The PDK used here is ASAP7 with modified .lib files: the timing, capacitance and power values were changed, while the .lef, .gds and wire RC files are unchanged. All results below are for the modified .lib, and differ from what the original PDK gives.

`src/rtl/hmmm_loader.sv`:
```
// Program loader for the hmmm core: turns a byte stream into big-endian words
// written through the core's pgrm_addr/pgrm_data port, wrapped in core reset pulses.
module hmmm_loader #(
   parameter int                ADDR_W    = 8,
   parameter logic [ADDR_W-1:0] BASE_ADDR = '0
) (
   input  logic        clk,
   input  logic        rst,
   input  logic        start,
   input  logic        in_valid,
   input  logic [7:0]  in_data,
   output logic        in_ready,
   output logic        pgrm_addr,
   output logic        pgrm_data,
   output logic [15:0] io_out,
   output logic        io_oe,
   output logic        cpu_rst,
   output logic        busy,
   output logic        done
);

   // state    | meaning
   // IDLE     | waiting for start
   // PRE_RST  | reset pulse to core before loading
   // GET_CNT  | take word-count byte (0 means 256)
   // GET_HI   | take instruction high byte
   // GET_LO   | take instruction low byte
   // WR_ADDR  | address phase on core io bus
   // WR_DATA  | data phase on core io bus
   // POST_RST | reset pulse to core after loading
   // DONE     | completion pulse
   typedef enum logic [3:0] {
      IDLE, PRE_RST, GET_CNT, GET_HI, GET_LO, WR_ADDR, WR_DATA, POST_RST, DONE
   } state_t;

   state_t            state_q, state_d;
   logic [ADDR_W-1:0] addr_q, addr_d;
   logic [15:0]       word_q, word_d;
   logic [8:0]        cnt_q, cnt_d;
   logic [8:0]        wcnt_q, wcnt_d;

   logic        in_ready_q, in_ready_d;
   logic        pgrm_addr_q, pgrm_addr_d;
   logic        pgrm_data_q, pgrm_data_d;
   logic [15:0] io_out_q, io_out_d;
   logic        io_oe_q, io_oe_d;
   logic        cpu_rst_q, cpu_rst_d;
   logic        busy_q, busy_d;
   logic        done_q, done_d;

   logic accept;

   assign accept = in_valid && in_ready_q;

   always_comb begin
      state_d = state_q;
      addr_d  = addr_q;
      word_d  = word_q;
      cnt_d   = cnt_q;
      wcnt_d  = wcnt_q;
      case (state_q)
         IDLE: begin
            if (start) state_d = PRE_RST;
         end
         PRE_RST: begin
            addr_d  = BASE_ADDR;
            wcnt_d  = '0;
            state_d = GET_CNT;
         end
         GET_CNT: begin
            if (accept) begin
               cnt_d   = (in_data == 8'd0) ? 9'd256 : {1'b0, in_data};
               state_d = GET_HI;
            end
         end
         GET_HI: begin
            if (accept) begin
               word_d[15:8] = in_data;
               state_d      = GET_LO;
            end
         end
         GET_LO: begin
            if (accept) begin
               word_d[7:0] = in_data;
               state_d     = WR_ADDR;
            end
         end
         WR_ADDR: begin
            state_d = WR_DATA;
         end
         WR_DATA: begin
            addr_d  = addr_q + ADDR_W'(1);
            wcnt_d  = wcnt_q + 9'd1;
            state_d = (wcnt_d == cnt_q) ? POST_RST : GET_HI;
         end
         POST_RST: begin
            state_d = DONE;
         end
         DONE: begin
            state_d = IDLE;
         end
         default: begin
            state_d = IDLE;
         end
      endcase
   end

   // Outputs are decoded from the next state so every port comes straight off a flop.
   always_comb begin
      in_ready_d  = 1'b0;
      pgrm_addr_d = 1'b0;
      pgrm_data_d = 1'b0;
      io_out_d    = '0;
      io_oe_d     = 1'b0;
      cpu_rst_d   = 1'b0;
      done_d      = 1'b0;
      busy_d      = (state_d != IDLE);
      case (state_d)
         PRE_RST, POST_RST: cpu_rst_d = 1'b1;
         GET_CNT, GET_HI, GET_LO: in_ready_d = 1'b1;
         WR_ADDR: begin
            pgrm_addr_d = 1'b1;
            io_oe_d     = 1'b1;
            io_out_d    = 16'(addr_d);
         end
         WR_DATA: begin
            pgrm_data_d = 1'b1;
            io_oe_d     = 1'b1;
            io_out_d    = word_d;
         end
         DONE: done_d = 1'b1;
         default: begin
         end
      endcase
   end

   always_ff @(posedge clk) begin
      if (rst) begin
         state_q     <= IDLE;
         addr_q      <= BASE_ADDR;
         word_q      <= '0;
         cnt_q       <= '0;
         wcnt_q      <= '0;
         in_ready_q  <= 1'b0;
         pgrm_addr_q <= 1'b0;
         pgrm_data_q <= 1'b0;
         io_out_q    <= '0;
         io_oe_q     <= 1'b0;
         cpu_rst_q   <= 1'b0;
         busy_q      <= 1'b0;
         done_q      <= 1'b0;
      end else begin
         state_q     <= state_d;
         addr_q      <= addr_d;
         word_q      <= word_d;
         cnt_q       <= cnt_d;
         wcnt_q      <= wcnt_d;
         in_ready_q  <= in_ready_d;
         pgrm_addr_q <= pgrm_addr_d;
         pgrm_data_q <= pgrm_data_d;
         io_out_q    <= io_out_d;
         io_oe_q     <= io_oe_d;
         cpu_rst_q   <= cpu_rst_d;
         busy_q      <= busy_d;
         done_q      <= done_d;
      end
   end

   assign in_ready  = in_ready_q;
   assign pgrm_addr = pgrm_addr_q;
   assign pgrm_data = pgrm_data_q;
   assign io_out    = io_out_q;
   assign io_oe     = io_oe_q;
   assign cpu_rst   = cpu_rst_q;
   assign busy      = busy_q;
   assign done      = done_q;

endmodule
```
`config.mk`:
```
export PLATFORM = asap7
export DESIGN_NAME = hmmm_loader
export DESIGN_NICKNAME = d
export VERILOG_FILES = /design/src/rtl/hmmm_loader.sv
export SDC_FILE = /design/constraint.sdc
export NUM_CORES = 1
export LEC_CHECK = 0
export ABC_AREA = 1
export BC_NLDM_LIB_FILES = /design/modified/asap7sc7p5t_AO_RVT_FF_nldm_211120.lib /design/modified/asap7sc7p5t_INVBUF_RVT_FF_nldm_220122.lib /design/modified/asap7sc7p5t_OA_RVT_FF_nldm_211120.lib /design/modified/asap7sc7p5t_SIMPLE_RVT_FF_nldm_211120.lib /design/modified/asap7sc7p5t_SEQ_RVT_FF_nldm_220123.lib
export BUFFER_PORTS_ARGS = -buffer_cell BUFx2_ASAP7_75t_R
export CORE_MARGIN = 2.5
export CORE_UTILIZATION = 45
export CORNER = BC
export DETAILED_ROUTE_END_ITERATION = 8
export PLACE_DENSITY = 0.67
export SLEW_MARGIN = 10
export SYNTH_ARGS = -nofsm -noshare
export SYNTH_HDL_FRONTEND = slang
export SYNTH_SLANG_ARGS = --single-unit
```
`constraint.sdc`:
```
# times in ps, capacitances in fF
create_clock -name clk -period 232 [get_ports clk]
set_input_delay 11.6 -clock clk [delete_from_list [all_inputs] [get_ports clk]]
set_output_delay 11.6 -clock clk [all_outputs]
set_load 2 [all_outputs]
```
`asap7_excerpts/config.mk`:
```
# From asap7/config.mk (excerpt)
# The design's config.mk overrides what is set with ?=.
export DONT_USE_CELLS          = *x1p*_ASAP7* *xp*_ASAP7*
export DONT_USE_CELLS          += SDF* ICG*
export PLACE_DENSITY ?= 0.60
export MIN_ROUTING_LAYER       ?= M2
export MIN_CLK_ROUTING_LAYER   ?= M4
export MAX_ROUTING_LAYER       ?= M7
```
`asap7_excerpts/tech.lef`:
```
# From asap7/lef/asap7_tech_1x_201209.lef (excerpt)
LAYER M1
  TYPE ROUTING ;
  DIRECTION VERTICAL ;
  PITCH 0.036 ;
  WIDTH 0.018 ;
END M1
LAYER M2
  TYPE ROUTING ;
  DIRECTION HORIZONTAL ;
  WIDTH 0.018 ;
  PITCH 0.045 0.036 ;
END M2
LAYER M3
  TYPE ROUTING ;
  DIRECTION VERTICAL ;
  PITCH 0.036 ;
  WIDTH 0.018 ;
END M3
LAYER M4
  TYPE ROUTING ;
  DIRECTION HORIZONTAL ;
  PITCH 0.048 ;
  WIDTH 0.024 ;
END M4
LAYER M5
  TYPE ROUTING ;
  DIRECTION VERTICAL ;
  PITCH 0.048 ;
  WIDTH 0.024 ;
END M5
LAYER M6
  TYPE ROUTING ;
  DIRECTION HORIZONTAL ;
  PITCH 0.064 ;
  WIDTH 0.032 ;
END M6
LAYER M7
  TYPE ROUTING ;
  DIRECTION VERTICAL ;
  PITCH 0.064 ;
  WIDTH 0.032 ;
  TYPE ROUTING ;
  DIRECTION VERTICAL ;
END M7
# From asap7/lef/asap7sc7p5t_28_R_1x_220121a.lef (excerpt)
SITE asap7sc7p5t
  CLASS CORE ;
  SIZE 0.054 BY 0.270 ;
END asap7sc7p5t
```
`asap7_excerpts/setRC.tcl`:
```
# From asap7/setRC.tcl (excerpt)
# Resistance in kohm and capacitance in fF, per um of wire. Final timing uses extracted values instead.
set_layer_rc -layer M2 -resistance 4.62311E-02 -capacitance 1.84542E-01
set_layer_rc -layer M3 -resistance 3.63251E-02 -capacitance 1.53955E-01
set_layer_rc -layer M4 -resistance 2.03083E-02 -capacitance 1.89434E-01
set_layer_rc -layer M5 -resistance 1.93005E-02 -capacitance 1.71593E-01
set_layer_rc -layer M6 -resistance 1.18619E-02 -capacitance 1.76146E-01
set_layer_rc -layer M7 -resistance 1.25311E-02 -capacitance 1.47030E-01
set_wire_rc -signal -resistance 3.23151E-02 -capacitance 1.73323E-01
set_wire_rc -clock -resistance 5.13971E-02 -capacitance 1.44549E-01
```
`asap7_excerpts/modified/cells.lib`:
```
/* Modified .lib (not the original ASAP7 values) */
/* An excerpt, not the whole library; the values are the modified ones that the flow read. It holds,
   for a selection of cell families, the type with the most instances after synthesis. It also
   covers part of the worst setup path after layout. Some of that path's arcs have their delay
   table, with only the index points near the path's slews and loads. Further tables are examples,
   with their first few index points only. Units and nominal conditions, the same in each file, are
   given once. Everything else is left out. */
/* /design/modified/asap7sc7p5t_AO_RVT_FF_nldm_211120.lib (modified) */
library (asap7sc7p5t_AO_RVT_FF_nldm_211120) {
  delay_model : table_lookup;
  capacitive_load_unit (1,ff);
  leakage_power_unit : "1pW";
  time_unit : "1ps";
  voltage_unit : "1V";
  nom_voltage : 0.77;
  lu_table_template (delay_template_7x7_x1) {
    variable_1 : input_net_transition;
    variable_2 : total_output_net_capacitance;
  }
  cell (AO21x1_ASAP7_75t_R) {
    area : 0.08748;
    leakage_power () {
      value : 68.0725;
    }
    pin (Y) {
      direction : output;
      function : "(A1 * A2) + (B)";
      max_capacitance : 46.08;
      timing () {
        related_pin : "A1";
        timing_sense : positive_unate;
        timing_type : combinational;
        cell_rise (delay_template_7x7_x1) {
          index_1 ("5, 10");
          index_2 ("0.72, 1.44");
          values ( \
            "13.6591, 16.1789", \
            "14.6317, 17.1556" \
          );
        }
      }
    }
    pin (A1) {
      direction : input;
      capacitance : 0.582808;
      rise_capacitance : 0.582808;
      fall_capacitance : 0.574901;
    }
    pin (A2) {
      direction : input;
      capacitance : 0.596123;
      rise_capacitance : 0.596123;
      fall_capacitance : 0.595961;
    }
    pin (B) {
      direction : input;
      capacitance : 0.596395;
      rise_capacitance : 0.589209;
      fall_capacitance : 0.596395;
    }
  }
}
/* /design/modified/asap7sc7p5t_INVBUF_RVT_FF_nldm_220122.lib (modified) */
library (asap7sc7p5t_INVBUF_RVT_FF_nldm_211120) {
  lu_table_template (delay_template_7x7_x1) {
    variable_1 : input_net_transition;
    variable_2 : total_output_net_capacitance;
  }
  cell (BUFx2_ASAP7_75t_R) {
    area : 0.0729;
    leakage_power () {
      value : 45.2289;
    }
    pin (Y) {
      direction : output;
      function : "A";
      max_capacitance : 92.16;
      timing () {
        related_pin : "A";
        timing_sense : positive_unate;
        timing_type : combinational;
        cell_rise (delay_template_7x7_x1) {
          index_1 ("5, 10");
          index_2 ("1.44, 2.88");
          values ( \
            "16.2979, 19.2352", \
            "18.2563, 21.186" \
          );
        }
      }
    }
    pin (A) {
      direction : input;
      capacitance : 0.628976;
      rise_capacitance : 0.628976;
      fall_capacitance : 0.62861;
    }
  }
  cell (INVx1_ASAP7_75t_R) {
    area : 0.04374;
    leakage_power () {
      value : 18.2651;
    }
    pin (Y) {
      direction : output;
      function : "!A";
      max_capacitance : 46.08;
    }
    pin (A) {
      direction : input;
      capacitance : 0.806785;
      rise_capacitance : 0.80674;
      fall_capacitance : 0.806785;
    }
  }
  cell (INVx5_ASAP7_75t_R) {
    area : 0.10206;
    pin (Y) {
      direction : output;
      function : "!A";
      max_capacitance : 184.32;
      timing () {
        related_pin : "A";
        timing_sense : negative_unate;
        timing_type : combinational;
        cell_rise (delay_template_7x7_x1) {
          index_1 ("20, 40");
          index_2 ("2.88, 5.76, 11.52");
          values ( \
            "10.8688, 14.5257, 20.1165", \
            "14.3851, 19.2058, 26.7859" \
          );
        }
      }
    }
    pin (A) {
      direction : input;
      capacitance : 3.80954;
      rise_capacitance : 3.80954;
      fall_capacitance : 3.80211;
    }
  }
  cell (INVx6_ASAP7_75t_R) {
    area : 0.11664;
    pin (Y) {
      direction : output;
      function : "!A";
      max_capacitance : 368.64;
      timing () {
        related_pin : "A";
        timing_sense : negative_unate;
        timing_type : combinational;
        cell_fall (delay_template_7x7_x1) {
          index_1 ("20, 40, 80");
          index_2 ("5.76, 11.52");
          values ( \
            "11.6277, 16.3605", \
            "14.5957, 20.9328", \
            "18.1439, 26.5866" \
          );
        }
      }
    }
    pin (A) {
      direction : input;
      capacitance : 4.56251;
      rise_capacitance : 4.56251;
      fall_capacitance : 4.55982;
    }
  }
}
/* /design/modified/asap7sc7p5t_OA_RVT_FF_nldm_211120.lib (modified) */
library (asap7sc7p5t_OA_RVT_FF_nldm_211120) {
  lu_table_template (delay_template_7x7_x1) {
    variable_1 : input_net_transition;
    variable_2 : total_output_net_capacitance;
  }
  cell (OA211x2_ASAP7_75t_R) {
    area : 0.11664;
    leakage_power () {
      value : 75.8103;
    }
    pin (Y) {
      direction : output;
      function : "(A1 * B * C) + (A2 * B * C)";
      max_capacitance : 92.16;
      timing () {
        related_pin : "A1";
        timing_sense : positive_unate;
        timing_type : combinational;
        cell_rise (delay_template_7x7_x1) {
          index_1 ("5, 10, 20");
          index_2 ("1.44, 2.88, 5.76");
          values ( \
            "31.3616, 36.0345, 43.7523", \
            "33.6615, 38.1793, 45.9343", \
            "38.0896, 42.7171, 50.4429" \
          );
        }
      }
    }
    pin (A1) {
      direction : input;
      capacitance : 0.476226;
      rise_capacitance : 0.472242;
      fall_capacitance : 0.476226;
    }
    pin (A2) {
      direction : input;
      capacitance : 0.501969;
      rise_capacitance : 0.501659;
      fall_capacitance : 0.501969;
    }
    pin (B) {
      direction : input;
      capacitance : 0.384575;
      rise_capacitance : 0.384575;
      fall_capacitance : 0.378656;
    }
    pin (C) {
      direction : input;
      capacitance : 0.39359;
      rise_capacitance : 0.39359;
      fall_capacitance : 0.386445;
    }
  }
}
/* /design/modified/asap7sc7p5t_SIMPLE_RVT_FF_nldm_211120.lib (modified) */
library (asap7sc7p5t_SIMPLE_RVT_FF_nldm_250407) {
  lu_table_template (delay_template_7x7) {
    variable_1 : input_net_transition;
    variable_2 : total_output_net_capacitance;
  }
  power_lut_template (power_template_7x7) {
    variable_1 : input_transition_time;
    variable_2 : total_output_net_capacitance;
  }
  cell (AND2x2_ASAP7_75t_R) {
    area : 0.08748;
    cell_leakage_power : 74.0255;
    leakage_power () {
      value : 74.0255;
    }
    pin (Y) {
      direction : output;
      function : "(A * B)";
      max_capacitance : 92.16;
      internal_power () {
        related_pin : "B";
        rise_power (power_template_7x7) {
          index_1 ("5, 10");
          index_2 ("1.44, 2.88");
          values ( \
            "0.542826, 0.560953", \
            "0.534617, 0.550462" \
          );
        }
      }
    }
    pin (A) {
      direction : input;
      capacitance : 0.51463;
      rise_capacitance : 0.51463;
      fall_capacitance : 0.504355;
    }
    pin (B) {
      direction : input;
      capacitance : 0.52508;
      rise_capacitance : 0.524286;
      fall_capacitance : 0.52508;
    }
  }
  cell (AND2x4_ASAP7_75t_R) {
    area : 0.1458;
    pin (Y) {
      direction : output;
      function : "(A * B)";
      max_capacitance : 184.32;
      timing () {
        related_pin : "A";
        timing_sense : positive_unate;
        timing_type : combinational;
        cell_rise (delay_template_7x7) {
          index_1 ("5, 10, 20, 40");
          index_2 ("2.88, 5.76");
          values ( \
            "21.9466, 25.8193", \
            "23.4574, 27.3308", \
            "26.0949, 29.9911", \
            "29.8578, 33.8298" \
          );
        }
      }
    }
    pin (A) {
      direction : input;
      capacitance : 1.02674;
      rise_capacitance : 1.02674;
      fall_capacitance : 1.00617;
    }
    pin (B) {
      direction : input;
      capacitance : 0.989443;
      rise_capacitance : 0.987687;
      fall_capacitance : 0.989443;
    }
  }
  cell (NAND2x1_ASAP7_75t_R) {
    area : 0.08748;
    cell_leakage_power : 39.4323;
    leakage_power () {
      value : 39.4323;
    }
    pin (Y) {
      direction : output;
      function : "(!A) + (!B)";
      max_capacitance : 46.08;
      internal_power () {
        related_pin : "B";
        rise_power (power_template_7x7) {
          index_1 ("5, 10, 20");
          index_2 ("0.72, 1.44");
          values ( \
            "0.214963, 0.235024", \
            "0.196059, 0.213464", \
            "0.189376, 0.199788" \
          );
        }
      }
    }
    pin (A) {
      direction : input;
      capacitance : 1.1653;
      rise_capacitance : 1.1653;
      fall_capacitance : 1.12893;
    }
    pin (B) {
      direction : input;
      capacitance : 1.16699;
      rise_capacitance : 1.16526;
      fall_capacitance : 1.16699;
    }
  }
  cell (NAND3x1_ASAP7_75t_R) {
    area : 0.16038;
    pin (Y) {
      direction : output;
      function : "(!A) + (!B) + (!C)";
      max_capacitance : 46.08;
      timing () {
        related_pin : "A";
        timing_sense : negative_unate;
        timing_type : combinational;
        cell_fall (delay_template_7x7) {
          index_1 ("5, 10, 20");
          index_2 ("0.72, 1.44, 2.88");
          values ( \
            "4.72754, 6.04456, 8.60471", \
            "5.7208, 7.26989, 9.84711", \
            "6.85785, 8.87058, 12.1439" \
          );
        }
      }
    }
    pin (A) {
      direction : input;
      capacitance : 1.53433;
      rise_capacitance : 1.52957;
      fall_capacitance : 1.53433;
    }
    pin (B) {
      direction : input;
      capacitance : 1.49252;
      rise_capacitance : 1.49252;
      fall_capacitance : 1.44405;
    }
    pin (C) {
      direction : input;
      capacitance : 1.44008;
      rise_capacitance : 1.44008;
      fall_capacitance : 1.38641;
    }
  }
  cell (NOR2x1_ASAP7_75t_R) {
    area : 0.08748;
    cell_leakage_power : 27.9825;
    leakage_power () {
      value : 27.9825;
    }
    pin (Y) {
      direction : output;
      function : "(!A * !B)";
      max_capacitance : 46.08;
    }
    pin (A) {
      direction : input;
      capacitance : 1.06765;
      rise_capacitance : 1.0317;
      fall_capacitance : 1.06765;
    }
    pin (B) {
      direction : input;
      capacitance : 1.08211;
      rise_capacitance : 1.08211;
      fall_capacitance : 1.08019;
    }
  }
  cell (NOR2x2_ASAP7_75t_R) {
    area : 0.1458;
    pin (Y) {
      direction : output;
      function : "(!A * !B)";
      max_capacitance : 92.16;
      timing () {
        related_pin : "B";
        timing_sense : negative_unate;
        timing_type : combinational;
        cell_fall (delay_template_7x7) {
          index_1 ("5, 10, 20, 40");
          index_2 ("2.88, 5.76");
          values ( \
            "8.55589, 12.4238", \
            "10.1973, 14.1101", \
            "12.8238, 17.4789", \
            "16.2616, 22.3475" \
          );
        }
      }
    }
    pin (A) {
      direction : input;
      capacitance : 2.06614;
      rise_capacitance : 1.998;
      fall_capacitance : 2.06614;
    }
    pin (B) {
      direction : input;
      capacitance : 2.18205;
      rise_capacitance : 2.18205;
      fall_capacitance : 2.17791;
    }
  }
  cell (OR2x2_ASAP7_75t_R) {
    area : 0.08748;
    cell_leakage_power : 91.8471;
    leakage_power () {
      value : 91.8471;
    }
    pin (Y) {
      direction : output;
      function : "(A) + (B)";
      max_capacitance : 92.16;
      timing () {
        related_pin : "A";
        timing_sense : positive_unate;
        timing_type : combinational;
        cell_rise (delay_template_7x7) {
          index_1 ("5, 10, 20");
          index_2 ("1.44, 2.88");
          values ( \
            "17.8546, 20.7987", \
            "19.8055, 22.742", \
            "23.4824, 26.4188" \
          );
        }
      }
    }
    pin (A) {
      direction : input;
      capacitance : 0.562637;
      rise_capacitance : 0.550281;
      fall_capacitance : 0.562637;
    }
    pin (B) {
      direction : input;
      capacitance : 0.560601;
      rise_capacitance : 0.560601;
      fall_capacitance : 0.560042;
    }
  }
  cell (XOR2x2_ASAP7_75t_R) {
    area : 0.16038;
    cell_leakage_power : 135.639;
    leakage_power () {
      value : 135.639;
    }
    pin (Y) {
      direction : output;
      function : "(A * !B) + (!A * B)";
      max_capacitance : 92.16;
      timing () {
        related_pin : "A";
        timing_sense : non_unate;
        timing_type : combinational;
        cell_rise (delay_template_7x7) {
          index_1 ("5, 10");
          index_2 ("1.44, 2.88, 5.76");
          values ( \
            "21.1238, 23.4879, 27.5124", \
            "22.4656, 24.8335, 28.8571" \
          );
        }
      }
    }
    pin (A) {
      direction : input;
      capacitance : 1.06553;
      rise_capacitance : 0.983029;
      fall_capacitance : 1.06553;
    }
    pin (B) {
      direction : input;
      capacitance : 1.15746;
      rise_capacitance : 1.15746;
      fall_capacitance : 1.15046;
    }
  }
}
/* /design/modified/asap7sc7p5t_SEQ_RVT_FF_nldm_220123.lib (modified) */
library (asap7sc7p5t_SEQ_RVT_FF_nldm_220123) {
  lu_table_template (delay_template_7x7) {
    variable_1 : input_net_transition;
    variable_2 : total_output_net_capacitance;
  }
  power_lut_template (passive_power_template_7x1) {
    variable_1 : input_transition_time;
  }
  cell (DFFHQNx1_ASAP7_75t_R) {
    area : 0.2916;
    leakage_power () {
      value : 97.9537;
    }
    pin (QN) {
      direction : output;
      function : "IQN";
      max_capacitance : 46.08;
    }
    pin (CLK) {
      direction : input;
      capacitance : 0.610752;
      rise_capacitance : 0.605415;
      fall_capacitance : 0.610752;
      internal_power () {
        when : "(!D * !QN)";
        fall_power (passive_power_template_7x1) {
          index_1 ("5, 10");
          values ( \
            "0.364969, 0.362023" \
          );
        }
      }
    }
    pin (D) {
      direction : input;
      capacitance : 0.726979;
      rise_capacitance : 0.726979;
      fall_capacitance : 0.72453;
    }
    ff (IQN,IQNN) {
      clocked_on : "CLK";
      next_state : "!D";
    }
  }
  cell (DFFHQNx2_ASAP7_75t_R) {
    area : 0.30618;
    pin (QN) {
      direction : output;
      function : "IQN";
      max_capacitance : 92.16;
      timing () {
        related_pin : "CLK";
        timing_sense : non_unate;
        timing_type : rising_edge;
        cell_fall (delay_template_7x7) {
          index_1 ("20, 40, 80");
          index_2 ("2.88, 5.76, 11.52, 23.04");
          values ( \
            "47.3054, 53.6981, 63.2934, 78.7949", \
            "51.1782, 57.5671, 67.1608, 82.666", \
            "56.2501, 62.6482, 72.2301, 87.7497" \
          );
        }
      }
    }
    pin (CLK) {
      direction : input;
      capacitance : 0.610692;
      rise_capacitance : 0.605376;
      fall_capacitance : 0.610692;
    }
    pin (D) {
      direction : input;
      capacitance : 0.727217;
      rise_capacitance : 0.727217;
      fall_capacitance : 0.724735;
    }
    ff (IQN,IQNN) {
      clocked_on : "CLK";
      next_state : "!D";
    }
  }
}
```
The following results are with the modified .lib, not the original.
* The excerpt's cells in the synthesized netlist
Cells by type:
- DFFHQNx1 | number 68, area 19.829 um2
- NAND2x1 | number 53, area 4.636 um2
- INVx1 | number 50, area 2.187 um2
- AND2x2 | number 32, area 2.799 um2
- NOR2x1 | number 29, area 2.537 um2
- AO21x1 | number 16, area 1.400 um2
- XOR2x2 | number 14, area 2.245 um2
- NAND3x1 | number 12, area 1.925 um2
- OA211x2 | number 10, area 1.166 um2
- BUFx2 | number 9, area 0.656 um2
- OR2x2 | number 8, area 0.700 um2
- NOR2x2 | number 4, area 0.583 um2
- AND2x4 | number 3, area 0.437 um2
- INVx6 | number 1, area 0.117 um2
- INVx5 | number 1, area 0.102 um2
- types not in the excerpt (19) | number 62, area 7.057 um2
- total | number 372, area 48.376 um2

* Slew, load and delay along the final worst setup path
Extracted parasitics: loads include the wires, and delays are computed at the effective capacitance, not at the whole load.
Start of the path: path type register -> register, launch clock arrival 65.1 ps
Arcs:
- DFFHQNx2 | pins CLK->QN, edge in and out rise->fall, input wire delay 0.0 ps, slew at the input 42.3 ps, load 6.62 fF, arc delay 59.1 ps, output arrival 124.2 ps
- INVx5 | pins A->Y, edge in and out fall->rise, input wire delay 0.5 ps, slew at the input 31.0 ps, load 3.15 fF, arc delay 13.1 ps, output arrival 137.8 ps
- NOR2x2 | pins B->Y, edge in and out rise->fall, input wire delay 0.3 ps, slew at the input 15.5 ps, load 4.10 fF, arc delay 13.2 ps, output arrival 151.3 ps
- NAND2x2 | pins B->Y, edge in and out fall->rise, input wire delay 0.6 ps, slew at the input 23.6 ps, load 5.42 fF, arc delay 15.6 ps, output arrival 167.4 ps
- INVx6 | pins A->Y, edge in and out rise->fall, input wire delay 0.4 ps, slew at the input 20.5 ps, load 2.76 fF, arc delay 9.2 ps, output arrival 177.0 ps
- AND2x4 | pins A->Y, edge in and out fall->fall, input wire delay 0.2 ps, slew at the input 10.4 ps, load 2.89 fF, arc delay 24.9 ps, output arrival 202.1 ps
- NAND2x2 | pins A->Y, edge in and out fall->rise, input wire delay 0.2 ps, slew at the input 11.1 ps, load 6.30 fF, arc delay 14.2 ps, output arrival 216.4 ps
- NOR2x2 | pins B->Y, edge in and out rise->fall, input wire delay 0.6 ps, slew at the input 22.5 ps, load 3.27 fF, arc delay 13.8 ps, output arrival 230.8 ps
- NAND2x2 | pins B->Y, edge in and out fall->rise, input wire delay 0.4 ps, slew at the input 19.4 ps, load 3.20 fF, arc delay 11.6 ps, output arrival 242.9 ps
- NAND3x1 | pins A->Y, edge in and out rise->fall, input wire delay 0.1 ps, slew at the input 16.2 ps, load 1.30 fF, arc delay 7.9 ps, output arrival 250.9 ps
- NAND2x1 | pins B->Y, edge in and out fall->rise, input wire delay 0.1 ps, slew at the input 11.3 ps, load 2.36 fF, arc delay 11.2 ps, output arrival 262.3 ps
- AND2x4 | pins A->Y, edge in and out rise->rise, input wire delay 0.2 ps, slew at the input 18.1 ps, load 0.76 fF, arc delay 22.7 ps, output arrival 285.2 ps
At the end point: arrival 285.2 ps, data required time 285.5 ps, path slack 0.3 ps

The following results are with the modified .lib, not the original.
==> impl_metrics.yaml <==
die:
  num_rows: 37
  coreArea_um2: 103
  start_util_pct: 47.0
  top_level_ports: 35
  die_width_um: 15.4
  dieArea_um2: 236
  die_y_um: 15.4
detailed_routing:
  wl_per_cell_um: 1.64
  drcViolationCount: 0
  first_iter_violations: 82
  vias_per_cell: 5.93
  drt_first_pass_iters: 3
  antenna_left: 0
  vias: 3210
  finalWirelength_um: 889
timing:
  fin_crit_sh_pct: 99.9
  hold_slack_ps: 3.99
  slew-limit-headroom_pct: 81.2
  tightest_slew_ps: 60.2
  slew_viol_final: 0
  fin_crit_ps: 232
  finClkSkew_ps: 6.17
  setup_viol: 0
  rsz0062_at_grt: "yes"
  final-hold-violation-count: 0
  clock.fmax_mhz: 4320
finish:
  fin_area_um2: 58.7
  postLayoutCoreUtil_pct: 56.9
  stdcell_count: 541
  drive_above_1_share_pct: 44.1
  final_nets: 474
  syn_to_final_growth_pct: 21.3
  num_antenna_cells: 0
cts:
  cts_max_path_buffers: 2
  clk_pin_slew_ps: 42
  numCtsBuffers: 9
  clk_latency_ps: 65
  cts_tree: "built"
  root_buffer: "BUFx2"
  h-tree-depth: 3
  cts_sinks: 68
logic_synthesis:
  seq_area_frac_synth_pct: 41.0
  avgSynthCellArea_um2: 0.130
  syn_area_um2: 48.4
  yosysWarnings: 1
  synth.net_count: 384
  yosys_register_bits: 68
  synthCells: 372
  yosysUniqueCellTypes: 34
power_and_ir_drop:
  p_per_area_nw_per_um2: 9490
  p_leak_nw: 26.3
  ir_drop_uv: 3180
place:
  hpwl_um: 646
  place.port_buffers: 34
  gp_congestion: 0.564
  dp.cells: 492
  postPlaceCellArea_um2: 54.3
setup_path:
  critPathMaxFanout: 5
  start_kind: "flop"
  cp-end-kind: "flop"
  crit_arrival_ps: 285
  setup.worst_path.class: "reg -> reg"
  cp.required_ps: 285
grt:
  grt_pass1_wl_mm: 1.44
  grtUsageTotal_pct: 4.80
  grt_max_degree: 27
  grt_pass1_vias: 3018
  grt_overflow: 0
min_path:
  hold_class: "in -> reg"
job:
  cap_violations: 0
status:
  status: "completed"
-- critical path: stages (launching register included) --
cell and delay [ps]:
DFFHQNx2 59, INVx5 13, NOR2x2 13, NAND2x2 16
INVx6 9, AND2x4 25, NAND2x2 14, NOR2x2 14
NAND2x2 12, NAND3x1 8, NAND2x1 11, AND2x4 23
-- per-stage QoR --
step                      total power [mW]  TNS [ps]  worst slack [ps]
after floorplan                      0.269     -64.2             -19.9
after global placement               0.284     -21.0             -3.34
after detailed placement             0.284     -28.1             -4.25
after CTS                            0.555         0             0.438
after global routing                 0.579     -38.6             -7.28
final                                0.557         0             0.268
-- cell type report --
type                       count  area (µm²)
timing repair buffer          92        7.64
fill                         535        44.4
clock inverter                 7       0.627
clock buffer                   9       0.656
inverter                      56        2.76
sequential                    68        19.9
multi-input combinational    235        25.0
tap                           74        2.16
-- flip-flops by register name, summed over array words and instances, names as in the netlist --
register / flops
io_out: 16
word_q: 16
cnt_q: 9
wcnt_q: 9
addr_q: 8
state_q: 4
busy: 1
cpu_rst: 1
in_ready: 1
io_oe: 1
pgrm_addr: 1
pgrm_data: 1
-- final timing paths --
| path | start | to | slack (ps) | cells after the start |
|---|---|---|---|---|
| worst max-delay path | state_q[3] | addr_q[7] | 0.3 | 11 |
| worst min-delay path | start | cpu_rst | 4 | 5 |
| worst max register to register | state_q[3] | addr_q[7] | 0.3 | 11 |
| worst min register to register | cnt_q[8] | cnt_q[8] | 49 | 1 |
-- layer usage --
| layer | vias to the layer above | GRT usage (%) | routed length [µm] |
|---|---|---|---|
| M3 | 112 | 9.55 | 434 |
| M1 | 1355 | - | - |
| M2 | 1704 | 9.90 | 353 |
| M7 | - | 0 | 0 |
| M6 | 0 | 0 | 0 |
| M4 | 39 | 1.99 | 56 |
| M5 | 0 | 1.89 | 44 |
-- synth_stat cells --
library cell  instances  area, µm²
BUFx4f                2      0.233
XNOR2x2               1      0.160
AOI211x1              2      0.350
NAND3x1              12       1.92
XOR2x2               14       2.25
BUFx6f                2      0.292
AND2x4                3      0.437
OR2x2                 8      0.700
INVx2                 1     0.0583
NOR2x2                4      0.583
INVx3                 2      0.146
NOR2x1               29       2.54
AOI21x1              14       1.63
OA21x2                2      0.204
AND4x2                1      0.117
OAI22x1               1      0.146
AND2x2               32       2.80
NOR3x1                1      0.160
AND3x1                9      0.787
DFFHQNx1             68       19.8
OA211x2              10       1.17
NAND2x1              53       4.64
INVx5                 1      0.102
AO21x1               16       1.40
OR4x1                 5      0.510
AND3x2                3      0.306
AO32x1                9       1.05
OR4x2                 1      0.117
INVx4                 1     0.0875
INVx6                 1      0.117
INVx1                50       2.19
OAI21x1               1      0.117
NAND2x2               4      0.583
BUFx2                 9      0.656
-- logic make-up (layout without fill, tap and decap cells) --
| logic type | Yosys count | after routing | synth area share (%) |
|---|---|---|---|
| compound gates | 55 | 55 | 12.5 |
| buf+inv | 69 | 164 | 8.02 |
| flops | 68 | 68 | 41.0 |
| xor+xnor | 15 | 15 | 4.97 |
| simple gates | 165 | 165 | 33.5 |
-- cell usage in the layout (no fill, tap or decap), types with 5 or more instances in the layout --
cell	synthesis	routed
AND2x2	32	32
AND3x1	9	9
AO21x1	16	16
AO32x1	9	9
AOI21x1	14	14
BUFx2	9	65
BUFx3	0	29
BUFx6f	2	7
DFFHQNx1	68	65
INVx1	50	49
INVx3	2	7
NAND2x1	53	52
NAND2x2	4	5
NAND3x1	12	12
NOR2x1	29	25
NOR2x2	4	8
OA211x2	10	10
OR2x2	8	8
OR4x1	5	5
XOR2x2	14	14
-- power by group --
part / switching [mW] / internal (mW) / total [mW]
clock: 0.211 / 0.0606 / 0.271
sequential: 0.00469 / 0.223 / 0.228
combinational: 0.0353 / 0.0223 / 0.0576
total: 0.251 / 0.306 / 0.557
-- what timing repair did --
item	CTS	global route
setup endpoints to repair	17	32
pin swaps	5	12
hold buffers	12	9
hold endpoints to repair	40	13
cloned	0	1
resized for setup	5	10
setup buffers	8	3
(Power assumes the default switching activity.)
